$ cat config.mk
export PLATFORM = ihp-sg13g2
export DESIGN_NAME = spi_cmd_decoder
export DESIGN_NICKNAME = d
export VERILOG_FILES = /design/src/rtl/spi_cmd_pkg.sv /design/src/rtl/spi_xor_csum.sv /design/src/rtl/spi_cmd_decoder.sv
export SDC_FILE = /design/constraint.sdc
export NUM_CORES = 1
export LEC_CHECK = 0
export ABC_AREA = 1
export ABC_CLOCK_PERIOD_IN_PS = 2200
export BUFFER_PORTS_ARGS = -buffer_cell sg13g2_buf_2
export CORE_MARGIN = 20
export CORE_UTILIZATION = 41
export DETAILED_ROUTE_END_ITERATION = 8
export GPL_TIMING_DRIVEN = 1
export PLACE_DENSITY_LB_ADDON = 0.25
export SLEW_MARGIN = 0
export SYNTH_ARGS = -nofsm -noshare
export SYNTH_HDL_FRONTEND = slang
export SYNTH_SLANG_ARGS = --single-unit
$ cat constraint.sdc
create_clock -name CLK -period 2.2 [get_ports CLK]
set_input_delay 0.22 -clock CLK [delete_from_list [all_inputs] [get_ports CLK]]
set_output_delay 0.22 -clock CLK [all_outputs]
set_load 0.05 [all_outputs]
$ cat src/rtl/spi_cmd_pkg.sv
// Shared definitions for the SPI command decoder: frame layout, opcodes,
// status codes and FSM state encodings.
package spi_cmd_pkg;

  localparam int FRAME_W    = 136;
  localparam int CSUM_W     = 8;
  localparam int CSUM_BYTES = (FRAME_W - CSUM_W) / 8;

  localparam int OP_HI   = 135;
  localparam int OP_LO   = 128;
  localparam int ADDR_HI = 127;
  localparam int ADDR_LO = 120;
  localparam int DATA_HI = 119;
  localparam int DATA_LO = 88;
  localparam int SEQ_HI  = 87;
  localparam int SEQ_LO  = 80;

  localparam logic [7:0] OP_NOP   = 8'h00;
  localparam logic [7:0] OP_WRITE = 8'h01;
  localparam logic [7:0] OP_READ  = 8'h02;

  localparam logic [7:0] ST_OK       = 8'h00;
  localparam logic [7:0] ST_BAD_CSUM = 8'hE1;
  localparam logic [7:0] ST_BAD_OP   = 8'hE2;
  localparam logic [7:0] ST_BAD_ADDR = 8'hE3;
  localparam logic [7:0] ST_RO_WRITE = 8'hE4;

  localparam logic [7:0] STAT_BASE = 8'h10;

  typedef enum logic [2:0] {
    S_IDLE     = 3'd0,
    S_LATCH    = 3'd1,
    S_CHECK    = 3'd2,
    S_EXEC     = 3'd3,
    S_WAIT_END = 3'd4
  } state_t;

endpackage

$ cat src/rtl/spi_xor_csum.sv
// Combinational XOR of the 16 payload bytes above the checksum byte.
module spi_xor_csum
  import spi_cmd_pkg::*;
(
  input  logic [FRAME_W-1:CSUM_W] body,
  output logic [CSUM_W-1:0]       csum
);

  always_comb begin
    csum = '0;
    for (int i = 0; i < CSUM_BYTES; i++) begin
      csum = csum ^ body[CSUM_W + 8*i +: 8];
    end
  end

endmodule

$ cat src/rtl/spi_cmd_decoder.sv
// Decodes 136-bit SPI request frames into config writes / register reads and
// stages a checksummed response that is presented once the frame has ended.
module spi_cmd_decoder
  import spi_cmd_pkg::*;
#(
  parameter int NREG  = 8,
  parameter int NSTAT = 4
) (
  input  logic                  CLK,
  input  logic                  RESET,
  input  logic [FRAME_W-1:0]    RECEIVED,
  input  logic                  RXED,
  input  logic [32*NSTAT-1:0]   STATUS_IN,
  output logic [FRAME_W-1:0]    TO_SEND,
  output logic [32*NREG-1:0]    CFG,
  output logic                  CMD_DONE,
  output logic [7:0]            ERR_CNT
);

  state_t state_reg, state_next;
  logic rxed_reg, rxed_rise;
  logic latch_en, check_en, exec_en, load_en;
  logic [FRAME_W-1:0] frame_reg, staging_reg, to_send_reg;
  logic [7:0] status_reg, status_next, seq_reg, err_cnt_reg;
  logic cmd_done_reg;
  logic [7:0] op, addr;
  logic [31:0] wdata, cfg_rd, stat_rd, rdata;
  logic is_cfg, is_stat, op_ok;
  logic [FRAME_W-1:CSUM_W] csum_body, resp_body;
  logic [CSUM_W-1:0] csum;

  // Reset to 1 so a frame still in flight when reset drops is not re-seen as new.
  always_ff @(posedge CLK) begin
    if (RESET) rxed_reg <= 1'b1;
    else       rxed_reg <= RXED;
  end
  assign rxed_rise = RXED & ~rxed_reg;

  always_ff @(posedge CLK) begin
    if (RESET) state_reg <= S_IDLE;
    else       state_reg <= state_next;
  end

  always_comb begin
    state_next = state_reg;
    case (state_reg)
      S_IDLE:     if (rxed_rise) state_next = S_LATCH;
      S_LATCH:    state_next = S_CHECK;
      S_CHECK:    state_next = S_EXEC;
      S_EXEC:     state_next = S_WAIT_END;
      S_WAIT_END: if (!rxed_reg) state_next = S_IDLE;
      default:    state_next = S_IDLE;
    endcase
  end

  always_comb begin
    latch_en = 1'b0;
    check_en = 1'b0;
    exec_en  = 1'b0;
    load_en  = 1'b0;
    case (state_reg)
      S_LATCH:    latch_en = 1'b1;
      S_CHECK:    check_en = 1'b1;
      S_EXEC:     exec_en  = 1'b1;
      S_WAIT_END: load_en  = ~rxed_reg;
      default:    ;
    endcase
  end

  assign op    = frame_reg[OP_HI:OP_LO];
  assign addr  = frame_reg[ADDR_HI:ADDR_LO];
  assign wdata = frame_reg[DATA_HI:DATA_LO];
  assign op_ok = (op == OP_NOP) || (op == OP_WRITE) || (op == OP_READ);

  always_comb begin
    is_cfg = 1'b0;
    cfg_rd = '0;
    for (int k = 0; k < NREG; k++) begin
      if (addr == 8'(k)) begin
        is_cfg = 1'b1;
        cfg_rd = CFG[32*k +: 32];
      end
    end
    is_stat = 1'b0;
    stat_rd = '0;
    for (int k = 0; k < NSTAT; k++) begin
      if (addr == STAT_BASE + 8'(k)) begin
        is_stat = 1'b1;
        stat_rd = STATUS_IN[32*k +: 32];
      end
    end
  end

  // NOP carries no address, so only READ/WRITE are range-checked.
  always_comb begin
    if (csum != frame_reg[CSUM_W-1:0])                     status_next = ST_BAD_CSUM;
    else if (!op_ok)                                      status_next = ST_BAD_OP;
    else if (op != OP_NOP && !is_cfg && !is_stat)         status_next = ST_BAD_ADDR;
    else if (op == OP_WRITE && is_stat)                   status_next = ST_RO_WRITE;
    else                                                  status_next = ST_OK;
  end

  always_comb begin
    rdata = '0;
    if (status_reg == ST_OK) begin
      if (op == OP_WRITE)     rdata = wdata;
      else if (op == OP_READ) rdata = is_cfg ? cfg_rd : stat_rd;
    end
  end

  assign resp_body = {status_reg, addr, rdata, seq_reg, {(SEQ_LO-CSUM_W){1'b0}}};
  // One checksum unit: request body while checking, response body while executing.
  assign csum_body = exec_en ? resp_body : frame_reg[FRAME_W-1:CSUM_W];

  spi_xor_csum u_csum (
    .body (csum_body),
    .csum (csum)
  );

  always_ff @(posedge CLK) begin
    if (RESET) begin
      frame_reg    <= '0;
      status_reg   <= '0;
      staging_reg  <= '0;
      to_send_reg  <= '0;
      cmd_done_reg <= 1'b0;
      seq_reg      <= '0;
      err_cnt_reg  <= '0;
    end else begin
      cmd_done_reg <= load_en;
      if (latch_en) frame_reg  <= RECEIVED;
      if (check_en) status_reg <= status_next;
      if (exec_en) begin
        staging_reg <= {resp_body, csum};
        if (status_reg != ST_OK && err_cnt_reg != 8'hFF)
          err_cnt_reg <= err_cnt_reg + 8'd1;
      end
      if (load_en) begin
        to_send_reg <= staging_reg;
        seq_reg     <= seq_reg + 8'd1;
      end
    end
  end

  for (genvar gi = 0; gi < NREG; gi++) begin : g_cfg
    logic [31:0] word_reg;
    always_ff @(posedge CLK) begin
      if (RESET)
        word_reg <= '0;
      else if (exec_en && status_reg == ST_OK && op == OP_WRITE && addr == 8'(gi))
        word_reg <= wdata;
    end
    assign CFG[32*gi +: 32] = word_reg;
  end

  assign TO_SEND  = to_send_reg;
  assign CMD_DONE = cmd_done_reg;
  assign ERR_CNT  = err_cnt_reg;

endmodule

==> results of run 1 <==
-- how the worst min path moves through the flow --
stage | slack (ns) | end | start | cells past startpoint
floorplan | 0.26 | seq_reg[7]$_SDFFE_PP0P_ | seq_reg[7]$_SDFFE_PP0P_ | 1
global placement | 0.28 | seq_reg[7]$_SDFFE_PP0P_ | seq_reg[7]$_SDFFE_PP0P_ | 1
detailed placement | 0.28 | TO_SEND[121]$_SDFFE_PP0P_ | TO_SEND[121]$_SDFFE_PP0P_ | 2
CTS | 0.01 | frame_reg[18]$_SDFFE_PP0P_ | RECEIVED[18] | 3
global route | 0.006 | frame_reg[134]$_SDFFE_PP0P_ | RECEIVED[134] | 3
finish | 0.08 | rxed_reg$_SDFF_PP1_ | RXED | 3
-- area by class of cell --
type	count	area share, %
Multi-Input combinational cell	2401	30.1
Clock buffer	98	6.21
Clock inverter	1	0.00761
Tie cell	611	6.20
Inverter	562	4.38
Sequential cell	537	36.8
Timing Repair Buffer	1263	16.3
-- what timing repair did --
action | CTS | global route
endpoints found under the setup margin | 8 | 14
hold endpoints to repair | 3 | 0
pin swaps | 36 | 59
gates resized for setup | 32 | 56
setup buffers | 22 | 26
hold buffers | 2 | 0
-- power groups by stage --
stage	Combinational, mW	Clock (mW)	Sequential [mW]
finish	5.21	9.71	14.0
global route	5.71	10.1	14.0
CTS	5.07	9.73	14.0
detailed placement	4.96	0	14.1
global placement	4.90	0	14.1
floorplan	3.30	0	14.0
-- layout by cell type, fill, tap and decap left out, drive strengths merged --
cell and n:
a221oi 1, and2 10, nand3b 3, xor2 14, xnor2 86, o21ai 557
nor2 367, dlygate4sd3 2, tiehi 537, nor2b 88, nand2b 7, dfrbpq 537
tielo 74, nor4 4, nor3 55, nand2 539, a21o 1, buf 1359
a22oi 12, inv 563, nand3 105, a21oi 539, nand4 13
-- logic make-up (layout without fill, tap and decap cells) --
logic type	after synthesis	after routing
buffers and inverters	924	1924
other	2	611
flip-flops	537	537
AO/OA/AOI/OAI	1110	1110
XOR/XNOR	100	100
AND/OR/NAND/NOR	1191	1191
-- worst register-to-register path: cells and delay by family (launching register included) --
family	cells	stage delay [ns]
DFF	1	0.18
buffers and inverters	4	0.42
and+or+nand+nor	17	1.53
AOI/OAI and AO/OA	2	0.18
-- metal layers --
layer / share of wire [%] / up-vias / GRT usage, %
Metal5: 0.14 / - / 0
Metal4: 6.2 / 31 / 0.752
Metal3: 47 / 1246 / 23.8
Metal2: 47 / 14166 / 32.6
Metal1: - / 15274 / -
==> key figures, run 1 <==
Synthesis
  – Syn Std Cell Area: approximately 55000 µm²
  – XOR/XNOR share of the synthesized area: 2.66%
  – Simple-gate share of the synthesized area: 17.9%
  – Synth Warn #: 1
  – Flops & latches, synth: 537
  – Synth Flop Type: dfrbpq_1
  – Compound-cell area share of the yosys netlist: 18.5%
  – Synth area leaders: dfrbpq_1, o21ai_1, a21oi_1
  – Cell taking the most area after synthesis: dfrbpq_1
  – Post-synth top cells: o21ai_1, inv_1, dfrbpq_1
  – Count leader, synth: o21ai_1
  – Distinct cells, synth: 36
  – Synthesized area per cell: 14.1 µm²
  – Synth Instances: 3864
  – Largest family of logic cells by synthesized area: compound AO/OA/AOI/OAI gates
  – Sequential element share of the synthesized area: 48.2%
  – Synth top area share: 48.2%
  – Multiplexer share of the synthesized area: 0%

Power and ir drop
  – Sw Share: a little under a quarter
  – Clk pwr share: 33.6%
  – Combinational share of power: 18.0%
  – Reg power frac: 48.4%
  – PwrDens: 404 nW/µm²
  – Cell leakage power: just over 4000 nW
  – Int Power: ~22 mW
  – Peak supply drop: ~15000 µV
  – Final Power: 28.9 mW
  – Switching pwr: 6.80 mW

Worst setup path
  – CP max FO: 6
  – Reg2Reg Launch Point: frame_reg[126]$_SDFFE_PP0P_
  – Buffers plus inverters on the worst setup path: 4
  – Critical path class: reg2reg
  – Critical Path Sink: status_reg[2]$_SDFFE_PP0P_
  – FF-to-FF setup slack: -0.25 ns
  – Worst R2R End: status_reg[2]$_SDFFE_PP0P_
  – CP Depth: 23
  – Cell family with most CP delay: simple AND/OR/NAND/NOR gates
  – Startpoint Class: flip-flop
  – R2r worst-path depth: 23
  – CP Launch Point: frame_reg[126]$_SDFFE_PP0P_
  – CP max-delay cell: dfrbpq_2
  – Worst Path Arrival: 2.66 ns
  – Most common cell on crit path: nand2_2
  – Crit-path cells: nor2_2, nand3_1, buf_8, nor2_2, nand2_2, buf_8, buf_1, o21ai_1, nor2_2, nand2_2, nand2_2, nand3_1, buf_1, nand2_1, nand2_1, nand2_2, nand3_1, nand3_1, nand2_2, nand2_2, nor2_2, nand3_1, a21oi_2
  – Worst path max stage delay: 0.18 ns
  – Crit. End Element: flip-flop
  – WP data required: about 2.4 ns

Place
  – Placed inst area: 66400 µm²
  – # port buffers: 593
  – GP Congestion: 0.583
  – Dpl ws: -0.248 ns
  – # placed instances: 5331
  – Detailed placement HPWL: 155000 µm

Clock tree
  – Reg clk slew, reported paths: 0.03 ns
  – Worst-Skew Late Latency: between 0.3 and 0.4 ns
  – CTS sink count: 537
  – Htree depth: 4
  – TritonCTS buffer count: 85
  – CTS tree: built
  – CTS root buf: buf_16
  – Bufs on Longest Clock Path: 3

Floorplanning
  – Core area: 131000 µm²
  – Die span in y: 405 µm
  – Die area: 164000 µm²
  – Initial Util: approximately two fifths
  – N_taps: 0
  – Site Rows: 95
  – Die X: 405 µm
  – Num ports: 668

Final layout
  – Finished Cell Area: 71600 µm²
  – Storage cell area: 26300 µm²
  – Area of the multi-input gates: 21600 µm²
  – P&R area growth vs syn: 31.1%
  – Net count reported at finish: ~5700
  – Share of layout cells above drive strength 1: roughly a fifth
  – Ant. Diodes: 0
  – Fill cells: ~7700
  – Fin util: 54.7%
  – Layout Cells excl Fill: 5473
  – Max reg flops: 256

STA
  – Setup_tns: -1.16 ns
  – Max-fanout violation count: 1
  – Minimum clock period: 2.45 ns
  – Fin Hold WS: about 0.08 ns
  – Setup WS post-layout: -0.246 ns
  – Max Transition Viols Final: 0
  – Relative slew slack: 82.8%
  – RSZ-0062 raised after global routing: yes
  – Worst Max-Slew Pin Slew: about 0.43 ns
  – Final setup vio count: 7
  – Top achievable clock speed: 0.409 GHz
  – Tcrit/Tclk final: 111%
  – Skew final: 0.0228 ns
  – Hold Violations, Final: 0

Outcome
  – Failing checks: max-fanout violations, negative setup slack
  – Status: finished, violations left

GRT
  – Global-route wire length before repair: between 200000 and 300000 µm
  – Tot GR Track Use: 14.1%
  – Largest net degree at the start of global routing: 17
  – Vias in the first global route: just under 30000
  – Initial antenna violation count: 1
  – Overflow after GRT: 0

Routing
  – Metal2 Wirelength: between 80000 and 90000 µm
  – Metal3 Wirelength: between 80000 and 90000 µm
  – Wirelength per Cell: 33.3 µm
  – Post-Route WL: 182000 µm
  – Antenna-violating nets left: 0
  – Drt first pass iters: 5
  – DRC Markers: 0
  – Initial DRC Count: 2227
  – Vias per cell: roughly 5.6
  – Metal4 wire length: 11300 µm
  – DR vias: 30717

Job
  – Max Cap Viol: 0

Min path
  – Hold Crit Class: in2reg
Note: power is estimated with default switching activity, not from simulation.
==> run 2: changes to the inputs <==
--- a/config.mk
+++ b/config.mk
@@ -8,7 +8,6 @@
 export ABC_AREA = 1
 export ABC_CLOCK_PERIOD_IN_PS = 2200
 export BUFFER_PORTS_ARGS = -buffer_cell sg13g2_buf_2
-export CORE_MARGIN = 20
 export CORE_UTILIZATION = 41
 export DETAILED_ROUTE_END_ITERATION = 8
 export GPL_TIMING_DRIVEN = 1
==> run 2 against run 1 <==
Wire length down 1.6%. Critical path type unchanged. Core utilization down 0.070 points. The flow still finishes with violations (max-fanout violations, negative setup slack). Largest cell class unchanged. Clock-buffer cell count unchanged. Register-to-register slack better by 0.08 ns.
==> key figures, run 2 (synthesized netlist as in run 1, its figures left out) <==
Min path
  – Hold Crit Depth: 3
  – Hold_sp: RECEIVED[16]
  – Hold Path Sink: frame_reg[16]$_SDFFE_PP0P_
  – Hold Crit Class: in2reg

Routing
  – Drt first pass iters: 5
  – Antenna-violating nets left: 0
  – DRC Markers: 0
  – Initial DRC Count: around 2200
  – Metal4 wire length: roughly 11000 µm
  – Metal2 Wirelength: between 80000 and 90000 µm
  – DR vias: 30585
  – Metal3 Wirelength: 82300 µm
  – Wirelength per Cell: between 30 and 40 µm
  – Vias per cell: 5.55
  – Post-Route WL: 179000 µm

Clock tree
  – CTS tree: built
  – TritonCTS buffer count: 85
  – Reg clk slew, reported paths: 0.03 ns
  – CTS sink count: 537
  – Worst-Skew Late Latency: about 0.35 ns
  – Bufs on Longest Clock Path: 3
  – CTS root buf: buf_16
  – Htree depth: 4

STA
  – Skew final: roughly 0.01 ns
  – Minimum clock period: between 2 and 2.5 ns
  – Worst Max-Slew Pin Slew: 0.454 ns
  – Final setup vio count: 4
  – Tcrit/Tclk final: 107%
  – Top achievable clock speed: around 0.42 GHz
  – Hold Violations, Final: 0
  – RSZ-0062 raised after global routing: yes
  – Fin Hold WS: ~0.082 ns
  – Relative slew slack: 81.9%
  – Setup WS post-layout: -0.165 ns
  – Max Transition Viols Final: 0
  – Max-fanout violation count: 1

Worst setup path
  – CP max FO: 8
  – Buffers plus inverters on the worst setup path: 5
  – Worst R2R End: status_reg[1]$_SDFFE_PP0P_
  – FF-to-FF setup slack: -0.16 ns
  – R2r worst-path depth: 25
  – WP data required: ~2.4 ns
  – Reg2Reg Launch Point: frame_reg[121]$_SDFFE_PP0P_
  – Worst path max stage delay: roughly 0.23 ns
  – Critical path class: reg2reg
  – CP max-delay cell: dfrbpq_2
  – Most common cell on crit path: nand2_2
  – Worst Path Arrival: 2.58 ns
  – Startpoint Class: flip-flop
  – Cell family with most CP delay: simple AND/OR/NAND/NOR gates
  – Crit. End Element: flip-flop

Floorplanning
  – Die span in y: approximately 400 µm
  – Die X: between 300 and 400 µm
  – Num ports: between 600 and 700
  – Core area: 132000 µm²
  – Site Rows: 96
  – Die area: 160000 µm²
  – Initial Util: between 40% and 50%
  – N_taps: 0

GRT
  – Overflow after GRT: 0
  – Tot GR Track Use: 14.2%
  – Initial antenna violation count: 1
  – Largest net degree at the start of global routing: 17
  – Global-route wire length before repair: 248000 µm
  – Vias in the first global route: between 20000 and 30000

Final layout
  – Most frequent cells in the layout: buf_2, o21ai_1, inv_1
  – Net count reported at finish: 5762
  – Most common cell after layout, fill and taps aside: buf_2
  – Finished Cell Area: 72200 µm²
  – Share of layout cells above drive strength 1: between 20% and 30%
  – Max reg flops: 256
  – Ant. Diodes: 0
  – P&R area growth vs syn: 32.3%

Power and ir drop
  – Peak supply drop: 37400 µV
  – Cell leakage power: 4140 nW
  – PwrDens: 402 nW/µm²

Place
  – Detailed placement HPWL: between 150000 and 200000 µm
  – Placed inst area: 66600 µm²
  – # port buffers: 593
  – GP Congestion: 0.567

Job
  – Max Cap Viol: 0

Outcome
  – Failing checks: max-fanout violations, negative setup slack
  – Status: finished, violations left
==> run 2: cell count changes in the layout (fill, tap and decap cells not counted), sizes merged <==
cell         change
dlygate4sd3     +22
buf             +12
==> run 2: worst min-delay path: stages <==
cell and delay [ns]:
buf_2 0.06, o21ai_1 0.08, a21oi_1 0.03
==> run 2: what timing repair did <==
action / in CTS / in global routing
hold buffers: 0 / 24
pin swaps: 49 / 53
gates resized for setup: 56 / 46
endpoints found under the setup margin: 4 / 13
hold endpoints to repair: 0 / 25
setup buffers: 47 / 17
==> run 2: cell type report <==
class / instances / area (µm²)
clock buffer: 98 / 4450
timing repair buffer: 1297 / 12300
fill: 7738 / 60000
inverter: 562 / 3130
multi-input combinational: 2401 / 21600
sequential: 537 / 26300
tie: 611 / 4430
clock inverter: 1 / 5.44
==> run 2: through the flow <==
| step | util [%] | setup TNS [ns] | power, mW | std cells | setup WS, ns |
|---|---|---|---|---|---|
| after floorplan | - | 0 | 17.3 | 4473 | 0.269 |
| after global placement | 50.3 | -0.623 | 19.0 | 5336 | -0.166 |
| after detailed placement | 50.3 | -0.733 | 19.1 | 5338 | -0.191 |
| after CTS | 54.2 | -0.275 | 28.8 | 5480 | -0.0791 |
| after global routing | 54.6 | -1.25 | 29.9 | 5507 | -0.299 |
| final | 54.6 | -0.622 | 29.0 | 5507 | -0.165 |
==> run 2: worst max path at each step <==
stage | end | depth (start not counted) | from
2_1_floorplan | status_reg[1]$_SDFFE_PP0P_ | 23 | frame_reg[126]$_SDFFE_PP0P_
3_3_place_gp | status_reg[1]$_SDFFE_PP0P_ | 23 | frame_reg[121]$_SDFFE_PP0P_
3_5_place_dp | status_reg[1]$_SDFFE_PP0P_ | 24 | frame_reg[126]$_SDFFE_PP0P_
4_1_cts | status_reg[2]$_SDFFE_PP0P_ | 22 | frame_reg[126]$_SDFFE_PP0P_
5_1_grt | status_reg[2]$_SDFFE_PP0P_ | 23 | frame_reg[127]$_SDFFE_PP0P_
6_report | status_reg[1]$_SDFFE_PP0P_ | 25 | frame_reg[121]$_SDFFE_PP0P_
==> run 2: layer usage <==
| metal | track usage (%) | vias to the layer above | part of all wire [%] |
|---|---|---|---|
| Metal3 | 23.8 | 1125 | 46 |
| Metal5 | 0.0128 | - | 0.30 |
| Metal2 | 33.1 | 14097 | 48 |
| Metal1 | - | 15328 | - |
| Metal4 | 0.684 | 35 | 6.1 |
==> run 2: report_power, final <==
group          internal [mW]  switching (mW)
clock network           6.46            3.24
registers               13.8           0.237
logic                   1.96            3.36
total                   22.2            6.84
==> run 3: changes to the inputs <==
--- a/config.mk
+++ b/config.mk
@@ -6,8 +6,10 @@
 export NUM_CORES = 1
 export LEC_CHECK = 0
 export ABC_AREA = 1
-export ABC_CLOCK_PERIOD_IN_PS = 2200
+export ABC_CLOCK_PERIOD_IN_PS = 2860
 export BUFFER_PORTS_ARGS = -buffer_cell sg13g2_buf_2
+export CELL_PAD_IN_SITES_DETAIL_PLACEMENT = 0
+export CELL_PAD_IN_SITES_GLOBAL_PLACEMENT = 1
 export CORE_UTILIZATION = 41
 export DETAILED_ROUTE_END_ITERATION = 8
 export GPL_TIMING_DRIVEN = 1
==> constraint.sdc (replaced) <==
create_clock -name CLK -period 2.86 [get_ports CLK]
set_input_delay 0.286 -clock CLK [delete_from_list [all_inputs] [get_ports CLK]]
set_output_delay 0.286 -clock CLK [all_outputs]
set_load 0.05 [all_outputs]
==> run 3 against run 2 <==
The run ends with max-fanout violations unresolved. Critical path type unchanged. Sequential power fell by 23%. Combinational power decreased by 30%. Cell count decreased by 4.0%. Largest power group unchanged. Highest routed layer unchanged.
==> key figures, run 3 (synthesized netlist as in run 1, its figures left out) <==
Outcome
  – Status: finished, violations left
  – Failing checks: max-fanout violations

Routing
  – Drt first pass iters: 5
  – Initial DRC Count: 1896
  – Post-Route WL: about 180000 µm
  – Antenna-violating nets left: 0
  – DRC Markers: 0
  – Wirelength per Cell: 33.5 µm
  – DR vias: 29062
  – Vias per cell: 5.50

Place
  – Dpl ws: -0.0536 ns
  – Detailed placement HPWL: 149000 µm
  – GP Congestion: 0.570
  – # port buffers: a little under 600
  – # placed instances: 5172

Floorplanning
  – Site Rows: 96
  – Die span in y: 400 µm
  – Die X: ~400 µm
  – N_taps: 0
  – Die area: 160000 µm²
  – Core area: roughly 130000 µm²
  – Initial Util: between 40% and 50%
  – Num ports: 668

Final layout
  – P&R area growth vs syn: 26.5%
  – Net count reported at finish: 5540
  – Most common cell after layout, fill and taps aside: buf_2
  – Most frequent cells in the layout: buf_2, o21ai_1, inv_1
  – Max reg flops: 256
  – Fill cells: 7973
  – Layout Cells excl Fill: 5285
  – Ant. Diodes: 0
  – Share of layout cells above drive strength 1: 18.1%

Worst setup path
  – FF-to-FF setup slack: about 0.12 ns
  – CP max FO: 8
  – Crit-path cells: buf_1, nor2_2, nand2_2, inv_2, nand2_2, buf_4, buf_1, o21ai_1, nor2_1, nand3_1, buf_4, nand2_2, nand3_1, xnor2_1, nand3_1, nand2_2, nand2_2, nand2_2, nand2_2, nor2_2, nand3_1, a21oi_2
  – Reg2Reg Launch Point: frame_reg[123]$_SDFFE_PP0P_
  – WP data required: 3.07 ns
  – Crit. End Element: flip-flop
  – Critical path class: reg2reg
  – Worst Path Arrival: 2.95 ns
  – Worst path max stage delay: 0.24 ns
  – Most common cell on crit path: nand2_2
  – R2r worst-path depth: 22
  – Startpoint Class: flip-flop
  – Worst R2R End: status_reg[1]$_SDFFE_PP0P_
  – CP Launch Point: frame_reg[123]$_SDFFE_PP0P_
  – Cell family with most CP delay: simple AND/OR/NAND/NOR gates
  – CP Depth: 22
  – Buffers plus inverters on the worst setup path: 5
  – CP max-delay cell: nand2_2
  – Critical Path Sink: status_reg[1]$_SDFFE_PP0P_

STA
  – Top achievable clock speed: between 0.3 and 0.4 GHz
  – Final setup vio count: 0
  – Minimum clock period: approximately 2.7 ns
  – Max Transition Viols Final: 0
  – Hold Violations, Final: 0
  – Relative slew slack: between 80 and 90%
  – Max-fanout violation count: 1
  – Setup WS post-layout: 0.124 ns
  – Worst Max-Slew Pin Slew: between 0.4 and 0.5 ns
  – Tcrit/Tclk final: 95.7%
  – Skew final: 0.0153 ns

GRT
  – Global-route wire length before repair: about 240000 µm
  – Tot GR Track Use: ~14%
  – Largest net degree at the start of global routing: 17
  – Vias in the first global route: around 29000
  – Initial antenna violation count: 0
  – Overflow after GRT: 0

Power and ir drop
  – PwrDens: 318 nW/µm²
  – Peak supply drop: ~9300 µV
  – Cell leakage power: 4270 nW

Clock tree
  – Htree depth: 4
  – CTS sink count: ~540
  – TritonCTS buffer count: 85
  – Cts hold-fix bufs: 0
  – CTS root buf: buf_16
  – Worst-Skew Late Latency: 0.35 ns
  – Bufs on Longest Clock Path: 3
  – Reg clk slew, reported paths: 0.03 ns
  – CTS tree: built

Job
  – Max Cap Viol: 0

Min path
  – Hold Crit Class: in2reg
run 3: cell count changes in the layout (fill, tap and decap cells not counted), sizes merged:
cell         delta
buf           -198
dlygate4sd3    -24
run 3: layer usage:
| metal | up-vias | GRT usage [%] | routed length, µm |
|---|---|---|---|
| Metal5 | - | 0.0918 | 413 |
| Metal2 | 13360 | 31.8 | 83800 |
| Metal3 | 801 | 24.7 | 85800 |
| Metal4 | 17 | 0.134 | 6990 |
| Metal1 | 14884 | - | - |
run 3: worst min path at each step:
stage / start / to / slack, ns / cells after the start
2_1_floorplan: seq_reg[7]$_SDFFE_PP0P_ / seq_reg[7]$_SDFFE_PP0P_ / 0.26 / 1
6_report: RESET / ERR_CNT[1]$_SDFFE_PP0P_ / 0.12 / 2
3_5_place_dp: TO_SEND[109]$_SDFFE_PP0P_ / TO_SEND[109]$_SDFFE_PP0P_ / 0.28 / 2
4_1_cts: RESET / ERR_CNT[1]$_SDFFE_PP0P_ / 0.03 / 2
3_3_place_gp: TO_SEND[113]$_SDFFE_PP0P_ / TO_SEND[113]$_SDFFE_PP0P_ / 0.28 / 2
5_1_grt: RESET / ERR_CNT[4]$_SDFFE_PP0P_ / 0.01 / 2
run 3: power by group:
group          internal [mW]  switching, mW
sequential              10.6          0.176
clock                   4.97           2.47
combinational           1.24           2.49
run 3: repair_timing:
| item | CTS | global route |
|---|---|---|
| setup buffers | 1 | 15 |
| pin swaps | 2 | 7 |
| resized for setup | 0 | 30 |
| setup endpoints to repair | 4 | 4 |
run 3: cell type report:
cell class | instances | area [µm²] | area share, %
sequential | 537 | 26300 | 38.1
multi-input combinational | 2401 | 21400 | 30.9
timing repair buffer | 1075 | 9370 | 13.6
clock buffer | 98 | 4450 | 6.44
tie | 611 | 4430 | 6.42
inverter | 562 | 3130 | 4.53
clock inverter | 1 | 5.44 | 0.00788
run 3: per-stage QoR:
stage                     util [%]  hold WS [ns]  TNS [ns]  power, mW  area (µm²)
after floorplan                  -         0.260         0       13.3       59000
after global placement        48.7         0.277   -0.0971       14.4       64400
after detailed placement      48.7         0.279    -0.150       14.5       64400
after CTS                     52.1        0.0302         0       21.9       68800
after global routing          52.2        0.0121  -0.00324       22.6       69100
final                         52.2         0.121         0       21.9       69100
